==> src/rtl/flash_bus_bridge_if.sv <==
// flash_bus_bridge_if
//   Groups the 6809 bus signals and the SPI engine handshake of the flash
//   bus bridge into a single bundle.
//   slave  modport : the bridge (takes bus phases/address/data and SPI status,
//                    drives MRDY, read data and SPI requests)
//   master modport : the CPU side and SPI engine (drive what the bridge reads)
//   Signals:
//     i_E, i_Q          6809 phase clocks (asynchronous to clk)
//     i_RW              1 = read, 0 = write
//     i_ADDRESS_BUS     6809 address
//     i_DataBus         6809 write data
//     i_spi_ready       SPI engine ready (low while busy)
//     i_spi_data        byte returned by the SPI engine
//     o_spi_ce          request strobe to the SPI engine
//     o_spi_rw          SPI direction (1 = read)
//     o_spi_addr        offset inside the flash window
//     o_spi_wdata       byte to write
//     o_MRDY            6809 memory ready (low stretches the cycle)
//     o_data, o_data_oe read data to the CPU and its drive enable
interface flash_bus_bridge_if;
    logic        i_E;
    logic        i_Q;
    logic        i_RW;
    logic [15:0] i_ADDRESS_BUS;
    logic [7:0]  i_DataBus;
    logic        i_spi_ready;
    logic [7:0]  i_spi_data;
    logic        o_spi_ce;
    logic        o_spi_rw;
    logic [11:0] o_spi_addr;
    logic [7:0]  o_spi_wdata;
    logic        o_MRDY;
    logic [7:0]  o_data;
    logic        o_data_oe;

    modport slave (
        input  i_E, i_Q, i_RW, i_ADDRESS_BUS, i_DataBus, i_spi_ready, i_spi_data,
        output o_spi_ce, o_spi_rw, o_spi_addr, o_spi_wdata, o_MRDY, o_data, o_data_oe
    );

    modport master (
        output i_E, i_Q, i_RW, i_ADDRESS_BUS, i_DataBus, i_spi_ready, i_spi_data,
        input  o_spi_ce, o_spi_rw, o_spi_addr, o_spi_wdata, o_MRDY, o_data, o_data_oe
    );
endinterface

==> src/rtl/flash_bus_bridge.sv <==
// flash_bus_bridge
//   Maps a 4 KiB window of the 6809 address space onto an SPI flash engine
//   and exposes a control/status register. Flash accesses stretch the CPU
//   cycle through MRDY until the engine completes or a timeout expires.
//   Ports:
//     clk    system clock, rising edge
//     reset  synchronous, active-low reset
//     bus    flash_bus_bridge_if.slave (6809 bus + SPI engine handshake)
//   Parameters:
//     FLASH_PAGE  address[15:12] value selecting the flash window
//     CTRL_ADDR   address of the control/status register
//     TIMEOUT     maximum clk cycles per flash transaction
//   Status register read: {5'b0, wp_err, to_err, wp}
//   Control register write: D0 -> wp, D1 = 1 clears to_err and wp_err
//   Build option: define FLASH_READ_CACHE_EN for a one-entry read cache.
module flash_bus_bridge #(
    parameter logic [3:0]  FLASH_PAGE = 4'hE,
    parameter logic [15:0] CTRL_ADDR  = 16'hDFF0,
    parameter logic [15:0] TIMEOUT    = 16'd4095
) (
    input  logic              clk,
    input  logic              reset,
    flash_bus_bridge_if.slave bus
);

    typedef enum logic [2:0] {IDLE, REQ, WAIT_BUSY, WAIT_DONE, HOLD} state_t;

    state_t      state;
    state_t      state_nxt;

    logic        e_s1, e_s2, e_prev;
    logic        q_s1, q_sync_unused;
    logic        e_rise, e_fall;

    logic        rw_l;
    logic [11:0] addr_l;
    logic [7:0]  data_l;
    logic        win_l, ctl_l;

    logic [7:0]  rbuf;
    logic        wp, to_err, wp_err;
    logic [15:0] tcnt;
    logic [7:0]  status;

    logic        win_now, ctl_now;
    logic        accept, start_req, wr_blocked, active, tmo, done, abort, ctl_wr;
    logic        cache_hit;

    logic        spi_ce, mrdy, oe;
    logic [7:0]  rdata;

    // Phase clock synchronizers. Q is synchronized alongside E but the
    // bridge keys all of its timing off E edges.
    always_ff @(posedge clk) begin
        if (!reset) begin
            e_s1          <= 1'b0;
            e_s2          <= 1'b0;
            e_prev        <= 1'b0;
            q_s1          <= 1'b0;
            q_sync_unused <= 1'b0;
        end else begin
            e_s1          <= bus.i_E;
            e_s2          <= e_s1;
            e_prev        <= e_s2;
            q_s1          <= bus.i_Q;
            q_sync_unused <= q_s1;
        end
    end

    assign e_rise = e_s2 && !e_prev;
    assign e_fall = !e_s2 && e_prev;

    // Decode is taken straight from the bus at the cycle start so the FSM
    // can leave IDLE (and pull MRDY) in the same clk the address is latched.
    assign win_now    = (bus.i_ADDRESS_BUS[15:12] == FLASH_PAGE);
    assign ctl_now    = (bus.i_ADDRESS_BUS == CTRL_ADDR);
    assign accept     = (state == IDLE) && e_rise && win_now;
    assign start_req  = accept && (bus.i_RW ? !cache_hit : !wp);
    assign wr_blocked = accept && !bus.i_RW && wp;
    assign active     = (state == REQ) || (state == WAIT_BUSY) || (state == WAIT_DONE);
    assign tmo        = active && (tcnt >= TIMEOUT);
    assign done       = (state == WAIT_DONE) && bus.i_spi_ready;
    // Completion beats a timeout landing in the same clk.
    assign abort      = tmo && !done;
    assign ctl_wr     = e_fall && ctl_l && !rw_l;
    assign status     = {5'b0, wp_err, to_err, wp};

`ifdef FLASH_READ_CACHE_EN
    logic        cache_valid;
    logic [11:0] cache_off;
    logic [7:0]  cache_data;
    logic        cache_serve;

    assign cache_hit   = cache_valid && (cache_off == bus.i_ADDRESS_BUS[11:0]);
    assign cache_serve = accept && bus.i_RW && cache_hit;

    always_ff @(posedge clk) begin
        if (!reset) begin
            cache_valid <= 1'b0;
            cache_off   <= '0;
            cache_data  <= '0;
        end else if (e_rise && win_now && !bus.i_RW) begin
            cache_valid <= 1'b0;
        end else if (abort) begin
            cache_valid <= 1'b0;
        end else if (done && rw_l) begin
            cache_valid <= 1'b1;
            cache_off   <= addr_l;
            cache_data  <= bus.i_spi_data;
        end
    end
`else
    assign cache_hit = 1'b0;
`endif

    // Datapath: cycle latches, read buffer, status bits, timeout counter.
    always_ff @(posedge clk) begin
        if (!reset) begin
            rw_l   <= 1'b1;
            addr_l <= '0;
            data_l <= '0;
            win_l  <= 1'b0;
            ctl_l  <= 1'b0;
            rbuf   <= '0;
            wp     <= 1'b1;
            to_err <= 1'b0;
            wp_err <= 1'b0;
            tcnt   <= '0;
        end else begin
            if (e_rise) begin
                rw_l   <= bus.i_RW;
                addr_l <= bus.i_ADDRESS_BUS[11:0];
                data_l <= bus.i_DataBus;
                win_l  <= win_now;
                ctl_l  <= ctl_now;
            end

            if (start_req)
                tcnt <= '0;
            else if (active)
                tcnt <= tcnt + 16'd1;

            if (done && rw_l)
                rbuf <= bus.i_spi_data;
            else if (abort)
                rbuf <= 8'hFF;
`ifdef FLASH_READ_CACHE_EN
            else if (cache_serve)
                rbuf <= cache_data;
`endif

            // Error flags set after the clear so a same-clk event is kept.
            if (ctl_wr) begin
                wp <= data_l[0];
                if (data_l[1]) begin
                    to_err <= 1'b0;
                    wp_err <= 1'b0;
                end
            end
            if (abort)
                to_err <= 1'b1;
            if (wr_blocked)
                wp_err <= 1'b1;
        end
    end

    always_ff @(posedge clk) begin
        if (!reset)
            state <= IDLE;
        else
            state <= state_nxt;
    end

    always_comb begin
        state_nxt = state;
        case (state)
            IDLE: begin
                if (start_req)
                    state_nxt = REQ;
                else if (accept)
                    state_nxt = HOLD;
            end
            REQ: begin
                state_nxt = tmo ? HOLD : WAIT_BUSY;
            end
            WAIT_BUSY: begin
                if (tmo)
                    state_nxt = HOLD;
                else if (!bus.i_spi_ready)
                    state_nxt = WAIT_DONE;
            end
            WAIT_DONE: begin
                if (bus.i_spi_ready || tmo)
                    state_nxt = HOLD;
            end
            HOLD: begin
                if (e_fall)
                    state_nxt = IDLE;
            end
            default: state_nxt = IDLE;
        endcase
    end

    // Outputs are forced to their idle values while reset is held.
    always_comb begin
        spi_ce = 1'b0;
        mrdy   = 1'b1;
        oe     = 1'b0;
        rdata  = '0;
        if (reset) begin
            spi_ce = (state == REQ) || (state == WAIT_BUSY);
            mrdy   = !(active || start_req);
            // e_prev excludes the cycle-start clk, when the latches still
            // describe the previous bus cycle.
            oe     = e_s2 && e_prev && rw_l && (win_l || ctl_l) && mrdy;
            if (oe)
                rdata = win_l ? rbuf : status;
        end
    end

    assign bus.o_spi_ce    = spi_ce;
    assign bus.o_spi_rw    = rw_l;
    assign bus.o_spi_addr  = addr_l;
    assign bus.o_spi_wdata = data_l;
    assign bus.o_MRDY      = mrdy;
    assign bus.o_data      = rdata;
    assign bus.o_data_oe   = oe;

endmodule

==> src/flat_wrapper.sv <==
// flat-port wrapper written by rule: the top's interface ports become plain ports
module flash_bus_bridge_flat 
#(
    parameter logic [3:0]  FLASH_PAGE = 4'hE,
    parameter logic [15:0] CTRL_ADDR  = 16'hDFF0,
    parameter logic [15:0] TIMEOUT    = 16'd4095
)
  (clk, reset, bus_i_E, bus_i_Q, bus_i_RW, bus_i_ADDRESS_BUS, bus_i_DataBus, bus_i_spi_ready, bus_i_spi_data, bus_o_spi_ce, bus_o_spi_rw, bus_o_spi_addr, bus_o_spi_wdata, bus_o_MRDY, bus_o_data, bus_o_data_oe);
  flash_bus_bridge_if bus_i ();
  input  logic clk;
  input  logic reset;
  input wire logic [$bits(bus_i.i_E)-1:0] bus_i_E;
  input wire logic [$bits(bus_i.i_Q)-1:0] bus_i_Q;
  input wire logic [$bits(bus_i.i_RW)-1:0] bus_i_RW;
  input wire logic [$bits(bus_i.i_ADDRESS_BUS)-1:0] bus_i_ADDRESS_BUS;
  input wire logic [$bits(bus_i.i_DataBus)-1:0] bus_i_DataBus;
  input wire logic [$bits(bus_i.i_spi_ready)-1:0] bus_i_spi_ready;
  input wire logic [$bits(bus_i.i_spi_data)-1:0] bus_i_spi_data;
  output wire logic [$bits(bus_i.o_spi_ce)-1:0] bus_o_spi_ce;
  output wire logic [$bits(bus_i.o_spi_rw)-1:0] bus_o_spi_rw;
  output wire logic [$bits(bus_i.o_spi_addr)-1:0] bus_o_spi_addr;
  output wire logic [$bits(bus_i.o_spi_wdata)-1:0] bus_o_spi_wdata;
  output wire logic [$bits(bus_i.o_MRDY)-1:0] bus_o_MRDY;
  output wire logic [$bits(bus_i.o_data)-1:0] bus_o_data;
  output wire logic [$bits(bus_i.o_data_oe)-1:0] bus_o_data_oe;
  assign bus_i.i_E = bus_i_E;
  assign bus_i.i_Q = bus_i_Q;
  assign bus_i.i_RW = bus_i_RW;
  assign bus_i.i_ADDRESS_BUS = bus_i_ADDRESS_BUS;
  assign bus_i.i_DataBus = bus_i_DataBus;
  assign bus_i.i_spi_ready = bus_i_spi_ready;
  assign bus_i.i_spi_data = bus_i_spi_data;
  assign bus_o_spi_ce = bus_i.o_spi_ce;
  assign bus_o_spi_rw = bus_i.o_spi_rw;
  assign bus_o_spi_addr = bus_i.o_spi_addr;
  assign bus_o_spi_wdata = bus_i.o_spi_wdata;
  assign bus_o_MRDY = bus_i.o_MRDY;
  assign bus_o_data = bus_i.o_data;
  assign bus_o_data_oe = bus_i.o_data_oe;
  flash_bus_bridge #(.FLASH_PAGE(FLASH_PAGE), .CTRL_ADDR(CTRL_ADDR), .TIMEOUT(TIMEOUT)) u_core (.clk(clk), .reset(reset), .bus(bus_i));
endmodule
==> config.mk <==
export PLATFORM = ihp-sg13g2
export DESIGN_NAME = flash_bus_bridge_flat
export DESIGN_NICKNAME = d
export VERILOG_FILES = /design/src/rtl/flash_bus_bridge_if.sv /design/src/rtl/flash_bus_bridge.sv /design/src/flat_wrapper.sv
export SDC_FILE = /design/constraint.sdc
export NUM_CORES = 1
export LEC_CHECK = 0
export BUFFER_PORTS_ARGS = -buffer_cell sg13g2_buf_4
export CORE_MARGIN = 22
export CORE_UTILIZATION = 49
export CTS_CLUSTER_DIAMETER = 40
export DETAILED_ROUTE_END_ITERATION = 10
export PLACE_DENSITY = 0.77
export SLEW_MARGIN = 20
export SYNTH_ARGS = -nofsm -noshare
export SYNTH_HDL_FRONTEND = slang
export SYNTH_SLANG_ARGS = --single-unit
==> constraint.sdc <==
create_clock -name clk -period 1.08 [get_ports clk]
set_input_delay 0.216 -clock clk [delete_from_list [all_inputs] [get_ports clk]]
set_output_delay 0.216 -clock clk [all_outputs]
set_load 0.05 [all_outputs]
Word level (Yosys, flattened, before mapping)
Cells that the tools add are included.
{ "word_totals": {"memories": 0, "romBits": 0, "regBits": 56, "word_cells": 87, "inputBits": 38, "latchBits": 0, "ramBits": 0} }
{ "op_classes": {"muxes": 21, "n_addsub": 1, "mul": 0, "n_bitwise": 1, "reduce_logical": 39, "n_lt_le_gt_ge": 1, "n_eq_ne": 10, "n_shift": 0, "div_mod_pow": 0} }
{ "op_table": {"columns": ["cell", "count"], "rows": [
  ["8-bit 2-to-1 mux", 5],
  ["3-bit 2-to-1 mux", 7],
  ["1-bit logical AND", 17],
  ["16-bit by 1-bit adder with 16-bit output, second input constant", 1],
  ["16-bit == test, second input constant", 1],
  ["16-bit by 12-bit >= comparator with 1-bit output, second input constant", 1],
  ["3-bit one-hot mux with 5 select lines", 1],
  ["2-bit nonzero test", 5],
  ["1-bit 2-to-1 mux", 8],
  ["1-bit logical NOT", 7],
  ["3-bit by 2-bit == test with 1-bit output, second input constant", 2],
  ["1-bit logical OR", 5],
  ["4-bit == test, second input constant", 1],
  ["2-bit AND reduction", 2],
  ["4-bit AND reduction", 1],
  ["3-bit by 1-bit == test with 1-bit output, second input constant", 1],
  ["3-bit == test, second input constant", 1],
  ["3-bit logical NOT", 1],
  ["3-bit by 1-bit != test with 1-bit output, second input constant", 1],
  ["3-bit by 2-bit != test with 1-bit output, second input constant", 1],
  ["2-bit by 1-bit != test with 1-bit output, second input constant", 1],
  ["2-bit != test, second input constant", 1],
  ["2-bit OR reduction", 1],
  ["1-bit inverter", 1]
]} }

Depth between registers and ports, before layout
Gate-level depths: netlist of run 1.
{ "logic_depth": {"word_depth": 10, "mapped_depth": 6, "ltp_nobuf": 6} }

Worst setup path before layout of run 1
OpenSTA, ideal clock, no wires.
{ "synth_timing": {"kind": "reg-to-output", "from": "register u_core.rw_l (netlist: u_core.bus.o_spi_rw)", "to": "output port bus_o_data[3]", "path_stages_with_launch": 7, "path_buffers": 0, "arrival_time_ns": 1.259, "setup_slack_ns": -0.395, "required_ns": 0.864, "path_cell_list": "dfrbpq_1 > nand4_1 > a21oi_1 > o21ai_1 > inv_1 > and2_1 > and2_1"} }
{ "synth_between": {"elab_chain_cells": 5} }
{ "synth_lines": {"columns": ["element", "line_no", "rtl"], "rows": [
  ["start, declared", "flash_bus_bridge.sv:35", "logic rw_l;"],
  ["start signal, assigned", "flash_bus_bridge.sv:131", "rw_l <= bus.i_RW;"],
  ["1-bit logical AND (3 in series)", "flash_bus_bridge.sv:215", "oe = e_s2 && e_prev && rw_l && (win_l || ctl_l) && mrdy;"],
  ["8-bit 2-to-1 mux", "flash_bus_bridge.sv:216", "if (oe)"],
  ["8-bit 2-to-1 mux", "flash_bus_bridge.sv:210", "if (reset) begin"],
  ["end, declared", "flat_wrapper.sv:24", "output wire logic [$bits(bus_i.o_data)-1:0] bus_o_data;"]
]} }
No other way between the ends.

Worst setup path in the final report of run 1
{ "layout_timing": {"from": "register u_core.state[0]", "to": "output port bus_o_data[5]"} }
{ "layout_between": {"elab_chain_cells": 9, "word_cells_on_any_way": 14, "classes_between": "3 x eq/ne; 2 x mux; 9 x reduce/logical"} }
{ "layout_lines": {"columns": ["element", "line_no", "rtl"], "rows": [
  ["start, declared", "flash_bus_bridge.sv:28", "state_t state;"],
  ["start signal, assigned", "flash_bus_bridge.sv:171", "state <= state_nxt;"],
  ["3-bit logical NOT", "flash_bus_bridge.sv:77", "assign accept = (state == IDLE) && e_rise && win_now;"],
  ["1-bit logical AND (2 in series)", "flash_bus_bridge.sv:77", null],
  ["1-bit logical AND", "flash_bus_bridge.sv:78", "assign start_req = accept && (bus.i_RW ? !cache_hit : !wp);"],
  ["1-bit logical OR *", "flash_bus_bridge.sv:212", "mrdy = !(active || start_req);"],
  ["1-bit logical NOT *", "flash_bus_bridge.sv:212", null],
  ["1-bit logical AND *", "flash_bus_bridge.sv:215", null],
  ["8-bit 2-to-1 mux *", "flash_bus_bridge.sv:216", null],
  ["8-bit 2-to-1 mux *", "flash_bus_bridge.sv:210", null]
]} }
Mark *: on every way between the ends. The rest lies on a longest branch, timed or not.

==> flow_summary.yaml, run 1 <==
synth:
  ys_warn_count: 1
  synth.most_common_cell: "nand2_1"
  postSynthAreaPerCell_um2: 15.7
  syn_inst: 335
  ys_seq_area_share_pct: 52.0
  synth.distinct_cells: 32
  yosys_register_bits: 56
  synthFlopType: "dfrbpq_1"
  yosysTopAreaCell: "dfrbpq_1"
  yosys-top-cells-count: "60 x nand2_1, 56 x dfrbpq_1, 49 x a21oi_1, 27 x nor2_1, 18 x o21ai_1"
  synth_top_area_share_pct: 52.0
  synth_area_um2: 5270
  synth_area_leaders: "dfrbpq_1 52%, a21oi_1 8.4%, nand2_1 8.3%"
setup_path:
  cp.required_ns: 0.86
  reg2reg_to: "u_core.tcnt[7]"
  end_kind: "output port"
  cp_slowest_stage_delay_ns: 0.19
  r2r_slack_ns: -0.22
  cp_max_fo: 5
  worstPathCellList: "or2_1 > a21oi_1 > o21ai_1 > inv_2 > and2_2 > and2_2 > buf_8"
  critical_path_class: "reg -> out"
  path_delay_family: "simple AND/OR/NAND/NOR gates"
  worst_setup_path_start_kind: "flop"
  crit_arrival_ns: 1.13
  cp_common_cell: "and2_2"
  r2r_start: "u_core.e_prev"
  reg2reg_depth: 9
  crit_slowest_cell: "dfrbpq_1"
  critical_path_buf_inv_count: 2
drt:
  drtIter0Drc: 154
  viasPerCell: 5.28
  routed_wl_um: 11600
  dr_wl_metal3_um: 4260
  wl_per_cell_um: 22.3
  num_vias: 2747
  ant_nets: 0
  route.layer.metal2.wl_um: 7070
  route.metal4.wl_um: 264
  drc: 0
  dr.pass1.iters: 4
finish:
  n_fill_cell: 502
  post-route-cell-area_um2: 7640
  final_nets: 554
  drive_above_1_share_pct: 27.3
  layoutNonFillerInstCount: 520
  diodes: 0
  syn_to_final_growth_pct: 44.8
floorplan:
  die_y_um: 148
  core-area_um2: 10500
  dieWidth_um: 148
  die_area_um2: 21800
  initial_core_util_pct: 50.1
  tap_cells: 0
  io_pins: 70
  rows: 27
timing:
  clock_skew_ns: 0.00501
  slew_headroom_pct: 91.3
  drv_fanout: 0
  worstMarginPinSlew_ns: 0.219
  setup_ws_ns: -0.269
  min_period_ns: 1.35
  setup_viol: 29
  drv_slew: 0
  hold_viol: 0
  timing.fmax_mhz: 741
  rsz0062_at_grt: "true"
  min_period_over_period_pct: 125
place:
  dpl.hpwl_um: 9050
  placed_area_um2: 7000
  gp_routability_congestion: 0.501
  numPortBuffers: 68
  dpl.cell_count: 497
cts:
  cts_tree: "built"
  clockBufferDepth: 2
  clockRootBuffer: "buf_4"
  h-tree-depth: 3
  clk_pin_slew_worst_paths_ns: 0.05
  cts_buffers: 9
  holdBufCountCts: 0
  clk_latency_ns: 0.24
  cts_sinks: 56
run_status:
  violations: "setup timing"
  outcome: "finished, violations left"
min_path:
  hp-start: "bus_i_E"
  min-delay-path-class: "in -> reg"
  whs_path_depth: 2
  hold_end: "u_core.e_s1"
global_route:
  grt_max_degree: 9
  grt_pass1_wl_um: 17700
  grt_pass1_vias: 2803
  antenna_found_initial: 0
  grt_use_total_pct: 7.17
  grt_remaining_overflow: 0
power_and_ir_drop:
  leakagePower_uw: 0.234
  powerDensity_nw_per_um2: 601
  vdd_ir_drop_max_v: 0.00780
run:
  drv_cap: 0
registers in the layout, indices dropped and copies added, names as in the netlist:
name,count
u_core.rbuf,8
u_core.win_l,1
u_core.wp,1
u_core.e_s2,1
u_core.bus.o_spi_rw,1
u_core.state,3
u_core.wp_err,1
u_core.ctl_l,1
u_core.tcnt,16
u_core.bus.o_spi_wdata,8
u_core.bus.o_spi_addr,12
u_core.e_prev,1
u_core.e_s1,1
u_core.to_err,1
where the power goes:
part	switching (uW)	internal, uW	total (uW)
Combinational	457	366	823
Clock	449	370	819
Sequential	37.6	2910	2940
Total	944	3640	4590
cells in the final DEF, fill, tap and decap left out, drive strengths merged, types with 3 or more instances in the layout:
cell type	count
nand4	7
nor2	28
buf	147
a21oi	49
inv	13
and3	3
nor4	8
mux2	4
nand2b	9
and4	5
or4	4
and2	13
nand3	10
o21ai	18
xnor2	5
a21o	3
dfrbpq	56
tiehi	56
nor3	9
nand2	60
nor2b	4
how the worst max path moves through the flow:
| stage | slack (ns) | start | to | depth (start not counted) |
|---|---|---|---|---|
| after CTS | -0.25 | u_core.e_prev | bus_o_data[5] | 7 |
| after floorplan | -0.16 | u_core.bus.o_spi_rw | bus_o_data[3] | 6 |
| final | -0.27 | u_core.state[0] | bus_o_data[5] | 7 |
| after global routing | -0.34 | u_core.e_prev | bus_o_data[5] | 7 |
| after detailed placement | -0.16 | reset | bus_o_data[5] | 8 |
| after global placement | -0.13 | reset | bus_o_data[7] | 8 |
final cells by class:
type,instances,area [um^2],share of cell area [%]
flip-flops and latches,56,2760,36.1
multi-input cells,248,2420,31.7
repair buffers,132,1810,23.7
tie cells,56,406,5.32
clock buffers,15,174,2.28
inverters,13,72.6,0.951
through the flow:
| step | setup TNS (ns) | hold slack (ns) | util (%) | power [uW] | setup WS, ns |
|---|---|---|---|---|---|
| 4_1_cts | -3.55 | 0.125 | 70.6 | 4530 | -0.255 |
| 2_1_floorplan | -0.972 | 0.249 | - | 3370 | -0.160 |
| 6_report | -6.05 | 0.138 | 72.5 | 4590 | -0.269 |
| 3_5_place_dp | -1.39 | 0.255 | 66.4 | 3680 | -0.164 |
| 3_3_place_gp | -0.931 | 0.259 | 66.4 | 3670 | -0.126 |
| 5_1_grt | -7.67 | 0.114 | 72.5 | 4740 | -0.345 |
metal layers:
metal   vias up  track usage (%)  part of all wire [%]
Metal5        -                0                     0
Metal4        0                0                   2.3
Metal3       51             9.28                    37
Metal2     1194             20.9                    61
Metal1     1502                -                     -
cell families after synthesis:
group                  Yosys count  synth area share [%]
AND/OR/NAND/NOR                166                  27.7
buffers and inverters           30                  4.30
other                            1                 0.138
multiplexers                     4                  1.38
XOR/XNOR                         7                  1.93
flip-flops                      56                  52.0
AO/OA/AOI/OAI                   71                  12.5
timing repair:
item,4_1_cts,5_1_grt
setup buffers,8,6
pin swaps,5,6
gates resized for setup,36,32
setup endpoints to repair,17,54
hold endpoints to repair,0,0
No activity file was read; power rests on OpenSTA's default activity.
==> inputs of run 2 (changes only) <==
Settings changed: SETUP_SLACK_MARGIN set to 0.1.
==> run 2 against run 1 <==
Effect of this change:
- the flow still finishes with violations (setup timing)
- maximum frequency up 2.0%
- non-clock buffer count down 5
- clock skew down 0.00071 ns
- clock power up 2.4%
- largest power group unchanged
- highest routed layer unchanged
==> flow_summary.yaml, run 2 (synthesis results as in run 1) <==
run_status:
  outcome: "finished, violations left"
  violations: "setup timing"
floorplan:
  tap_cells: 0
  rows: 27
  dieWidth_um: 148
  die_area_um2: 21800
  initial_core_util_pct: 50.1
  io_pins: 70
  core-area_um2: 10500
  die_y_um: 148
place:
  dpl.hpwl_um: 8920
  numPortBuffers: 68
  gp_routability_congestion: 0.505
power_and_ir_drop:
  pwr-share-clk_pct: 18.1
  p_total_uw: 4650
  leakagePower_uw: 0.232
  powerDensity_nw_per_um2: 607
  p_sw_share_pct: 20.9
  vdd_ir_drop_max_v: 0.00496
  pwr-share-seq_pct: 63.4
  p_comb_share_pct: 18.6
  p_sw_uw: 970
  p_int_uw: 3680
global_route:
  antenna_found_initial: 0
  grt_use_total_pct: 7.33
  grt_max_degree: 9
  grt_remaining_overflow: 0
  grt_pass1_wl_um: 17900
  grt_pass1_vias: 2801
cts:
  holdBufCountCts: 0
  clk_latency_ns: 0.24
  cts_sinks: 56
  h-tree-depth: 3
  clockBufferDepth: 2
  cts_tree: "built"
  clockRootBuffer: "buf_4"
  cts_buffers: 9
  clk_pin_slew_worst_paths_ns: 0.05
timing:
  setup_viol: 29
  clock_skew_ns: 0.00430
  hold_viol: 0
  min_period_ns: 1.32
  min_period_over_period_pct: 122
  setup_ws_ns: -0.243
  slew_headroom_pct: 91.8
  setup_tns_ns: -3.98
  drv_slew: 0
  worstMarginPinSlew_ns: 0.206
  drv_fanout: 0
  timing.fmax_mhz: 756
  rsz0062_at_grt: "true"
drt:
  drc: 0
  routed_wl_um: 11500
  drtIter0Drc: 175
  dr.pass1.iters: 5
  num_vias: 2757
  wl_per_cell_um: 22.2
  viasPerCell: 5.34
  ant_nets: 0
finish:
  utilization_pct: 72.7
  regMostFlops: "u_core.tcnt"
  final_nets: 549
  layout_commonest_cell: "buf_4"
  final_cell_mix: "71 x buf_4, 57 x nand2_1, 56 x tiehi"
  diodes: 0
  largest_register_ff_count: 16
  syn_to_final_growth_pct: 45.2
  drive_above_1_share_pct: 31.6
setup_path:
  cp_max_fo: 4
  end_kind: "output port"
  crit_slowest_cell: "dfrbpq_2"
  crit_arrival_ns: 1.11
  path_delay_family: "simple AND/OR/NAND/NOR gates"
  worstPathCellList: "buf_2 > nand2b_2 > nor3_2 > and2_1 > o21ai_1 > buf_4"
  critical_path_buf_inv_count: 2
  worst_setup_path_start_kind: "flop"
  cp.required_ns: 0.86
  critical_path_class: "reg -> out"
  cp_slowest_stage_delay_ns: 0.19
min_path:
  min-delay-path-class: "in -> reg"
run:
  drv_cap: 0
[run 2: cell types whose count changed in the layout (fill, tap and decap cells not counted), sizes merged]
cell	change
buf	-4
[run 2: power groups by stage]
stage	clock network [uW]	logic, uW	registers (uW)
final	839	863	2940
after global routing	941	928	2950
after CTS	873	830	2950
after detailed placement	0	733	2980
after global placement	0	716	2980
after floorplan	0	347	3030
[run 2: per-layer routing]
metal / vias to the layer above / track usage [%] / wire, um
Metal2: 1215 / 21.1 / 6920
Metal5: - / 0 / 0
Metal4: 0 / 0.192 / 293
Metal1: 1492 / - / -
Metal3: 50 / 9.59 / 4270
[run 2: cell type report]
class                   instances  area (um^2)
inverters                      13         74.4
clock buffers                  16          181
tie cells                      56          406
fillers                       500         2880
multi-input cells             248         2510
repair buffers                127         1710
flip-flops and latches         56         2770
[run 2: path summary, 6_finish.rpt]
check / start / end / slack, ns / cells past startpoint
hold reg to reg: u_core.e_s1 / u_core.e_s2 / 0.27 / 1
setup reg to reg: u_core.e_prev / u_core.tcnt[7] / -0.13 / 8
setup / recovery: u_core.e_prev / bus_o_MRDY / -0.24 / 6
hold / removal: bus_i_E / u_core.e_s1 / 0.13 / 2
[run 2: repair_timing]
action                                  in CTS  in global routing
setup buffers                                4                  4
cloned                                       0                  0
pin swaps                                   10                  8
endpoints found under the setup margin      58                 64
gates resized for setup                     57                 15
hold endpoints to repair                     0                  0
[run 2: stage by stage]
step	setup WS [ns]	std cells	hold WS [ns]	instance area [um^2]
after detailed placement	-0.114	492	0.264	7030
after global placement	-0.115	492	0.260	7030
after floorplan	-0.160	390	0.249	5780
after global routing	-0.315	516	0.0976	7650
after CTS	-0.241	512	0.118	7560
final	-0.243	516	0.126	7650
==> inputs of run 3 (changes only) <==
Settings changed: SKIP_CTS_REPAIR_TIMING set to 1, SLEW_MARGIN 20 to 25.
==> run 3 against run 2 <==
Effect of this change:
- the flow still finishes with violations (setup timing)
- non-clock buffer count shrank 3
- critical path depth rose by 1
- first-iteration DRC count increased by 5.1%
- sequential power is essentially flat
- combinational power shrank 5.0%
- critical path type unchanged
- largest cell class unchanged
==> flow_summary.yaml, run 3 (synthesis results as in run 1) <==
finish:
  regMostFlops: "u_core.tcnt"
  largest_register_ff_count: 16
  syn_to_final_growth_pct: 43.0
  layout_commonest_cell: "buf_4"
  final_nets: 546
  drive_above_1_share_pct: 29.4
  final_cell_mix: "72 x buf_4, 58 x nand2_1, 56 x tiehi"
  diodes: 0
  post-route-cell-area_um2: 7540
  layoutNonFillerInstCount: 513
  n_fill_cell: 496
  seq_area_um2: 2760
  multi_input_area_um2: 2470
timing:
  drv_slew: 0
  drv_fanout: 0
  setup_ws_ns: -0.237
  worstMarginPinSlew_ns: 0.192
  slew_headroom_pct: 92.4
  setup_tns_ns: -2.48
  clock_skew_ns: 0.00423
  timing.fmax_mhz: 759
  rsz0062_at_grt: "true"
  min_period_over_period_pct: 122
  hold_viol: 0
  min_period_ns: 1.32
  worst_hold_slack_ns: 0.125
  setup_viol: 27
global_route:
  grt_pass1_vias: 2774
  grt_remaining_overflow: 0
  grt_use_total_pct: 7.12
  antenna_found_initial: 0
  grt_max_degree: 9
  grt_pass1_wl_um: 17400
min_path:
  min-delay-path-class: "in -> reg"
  hp-start: "bus_i_E"
setup_path:
  worstPathCellList: "nand4_1 > a21oi_1 > o21ai_1 > inv_2 > and2_2 > and2_2 > buf_8"
  critical_path_class: "reg -> out"
  crit_arrival_ns: 1.10
  cp_common_cell: "and2_2"
  cp_slowest_stage_delay_ns: 0.20
  path_delay_family: "simple AND/OR/NAND/NOR gates"
  worst_setup_path_start_kind: "flop"
  critical_path_buf_inv_count: 2
  cp_max_fo: 5
  cp-startpoint: "u_core.e_prev"
  r2r_start: "u_core.e_prev"
  end_kind: "output port"
  cp.required_ns: 0.86
  crit_slowest_cell: "dfrbpq_2"
drt:
  route.layer.metal2.wl_um: 6620
  wl_per_cell_um: 22.0
  num_vias: 2759
  dr.pass1.iters: 4
  ant_nets: 0
  viasPerCell: 5.38
  drc: 0
  route.metal4.wl_um: 399
  drtIter0Drc: 184
  dr_wl_metal3_um: 4250
  routed_wl_um: 11300
cts:
  cts_buffers: 9
  cts_sinks: 56
  clockBufferDepth: 2
  clockRootBuffer: "buf_4"
  h-tree-depth: 3
  clk_latency_ns: 0.24
  cts_tree: "built"
  clk_pin_slew_worst_paths_ns: 0.05
floorplan:
  die_area_um2: 21800
  initial_core_util_pct: 50.1
  die_y_um: 148
  dieWidth_um: 148
  core-area_um2: 10500
  rows: 27
  io_pins: 70
  tap_cells: 0
power_and_ir_drop:
  leakagePower_uw: 0.239
  vdd_ir_drop_max_v: 0.00573
  powerDensity_nw_per_um2: 611
run:
  drv_cap: 0
place:
  dpl.cell_count: 492
  gp_routability_congestion: 0.505
  dpl.hpwl_um: 8920
  numPortBuffers: 68
  placed_area_um2: 7030
run_status:
  violations: "setup timing"
  outcome: "finished, violations left"
-- run 3: path summary, 6_finish.rpt --
path	end	slack, ns	cells past startpoint
setup / recovery	bus_o_data[3]	-0.24	7
hold / removal	u_core.e_s1	0.12	2
setup reg to reg	u_core.tcnt[13]	-0.08	7
hold reg to reg	u_core.e_s2	0.28	1
-- run 3: power breakdown --
| group | internal, uW | total (uW) | switching (uW) |
|---|---|---|---|
| sequential | 2910 | 2950 | 37.0 |
| clock | 380 | 841 | 461 |
| combinational | 370 | 820 | 450 |
| total | 3660 | 4610 | 948 |
-- run 3: worst reg2reg max path: cells and delay by family (launching register included) --
kind | cells | stage delay (ns)
AO/OA/AOI/OAI | 1 | 0.08
buffers and inverters | 3 | 0.36
flip-flops | 1 | 0.20
multiplexers | 1 | 0.12
AND/OR/NAND/NOR | 2 | 0.29
-- run 3: per-layer routing --
| metal | part of all wire (%) | vias up | track usage (%) |
|---|---|---|---|
| Metal2 | 59 | 1209 | 20.4 |
| Metal1 | - | 1482 | - |
| Metal4 | 3.5 | 0 | 0 |
| Metal5 | 0 | - | 0 |
| Metal3 | 38 | 68 | 9.52 |
-- run 3: through the flow --
stage / setup slack, ns / power [uW] / utilization (%)
after global routing: -0.318 / 4780 / 71.6
after global placement: -0.115 / 3700 / 66.8
after floorplan: -0.160 / 3380 / -
final: -0.237 / 4610 / 71.6
after CTS: -0.310 / 4550 / 68.5
after detailed placement: -0.114 / 3710 / 66.8
-- run 3: cell type report --
cell class / count / area share [%]
tie cells: 56 / 5.39
clock buffers: 16 / 2.41
inverters: 13 / 0.986
multi-input cells: 248 / 32.7
repair buffers: 124 / 21.9
flip-flops and latches: 56 / 36.6
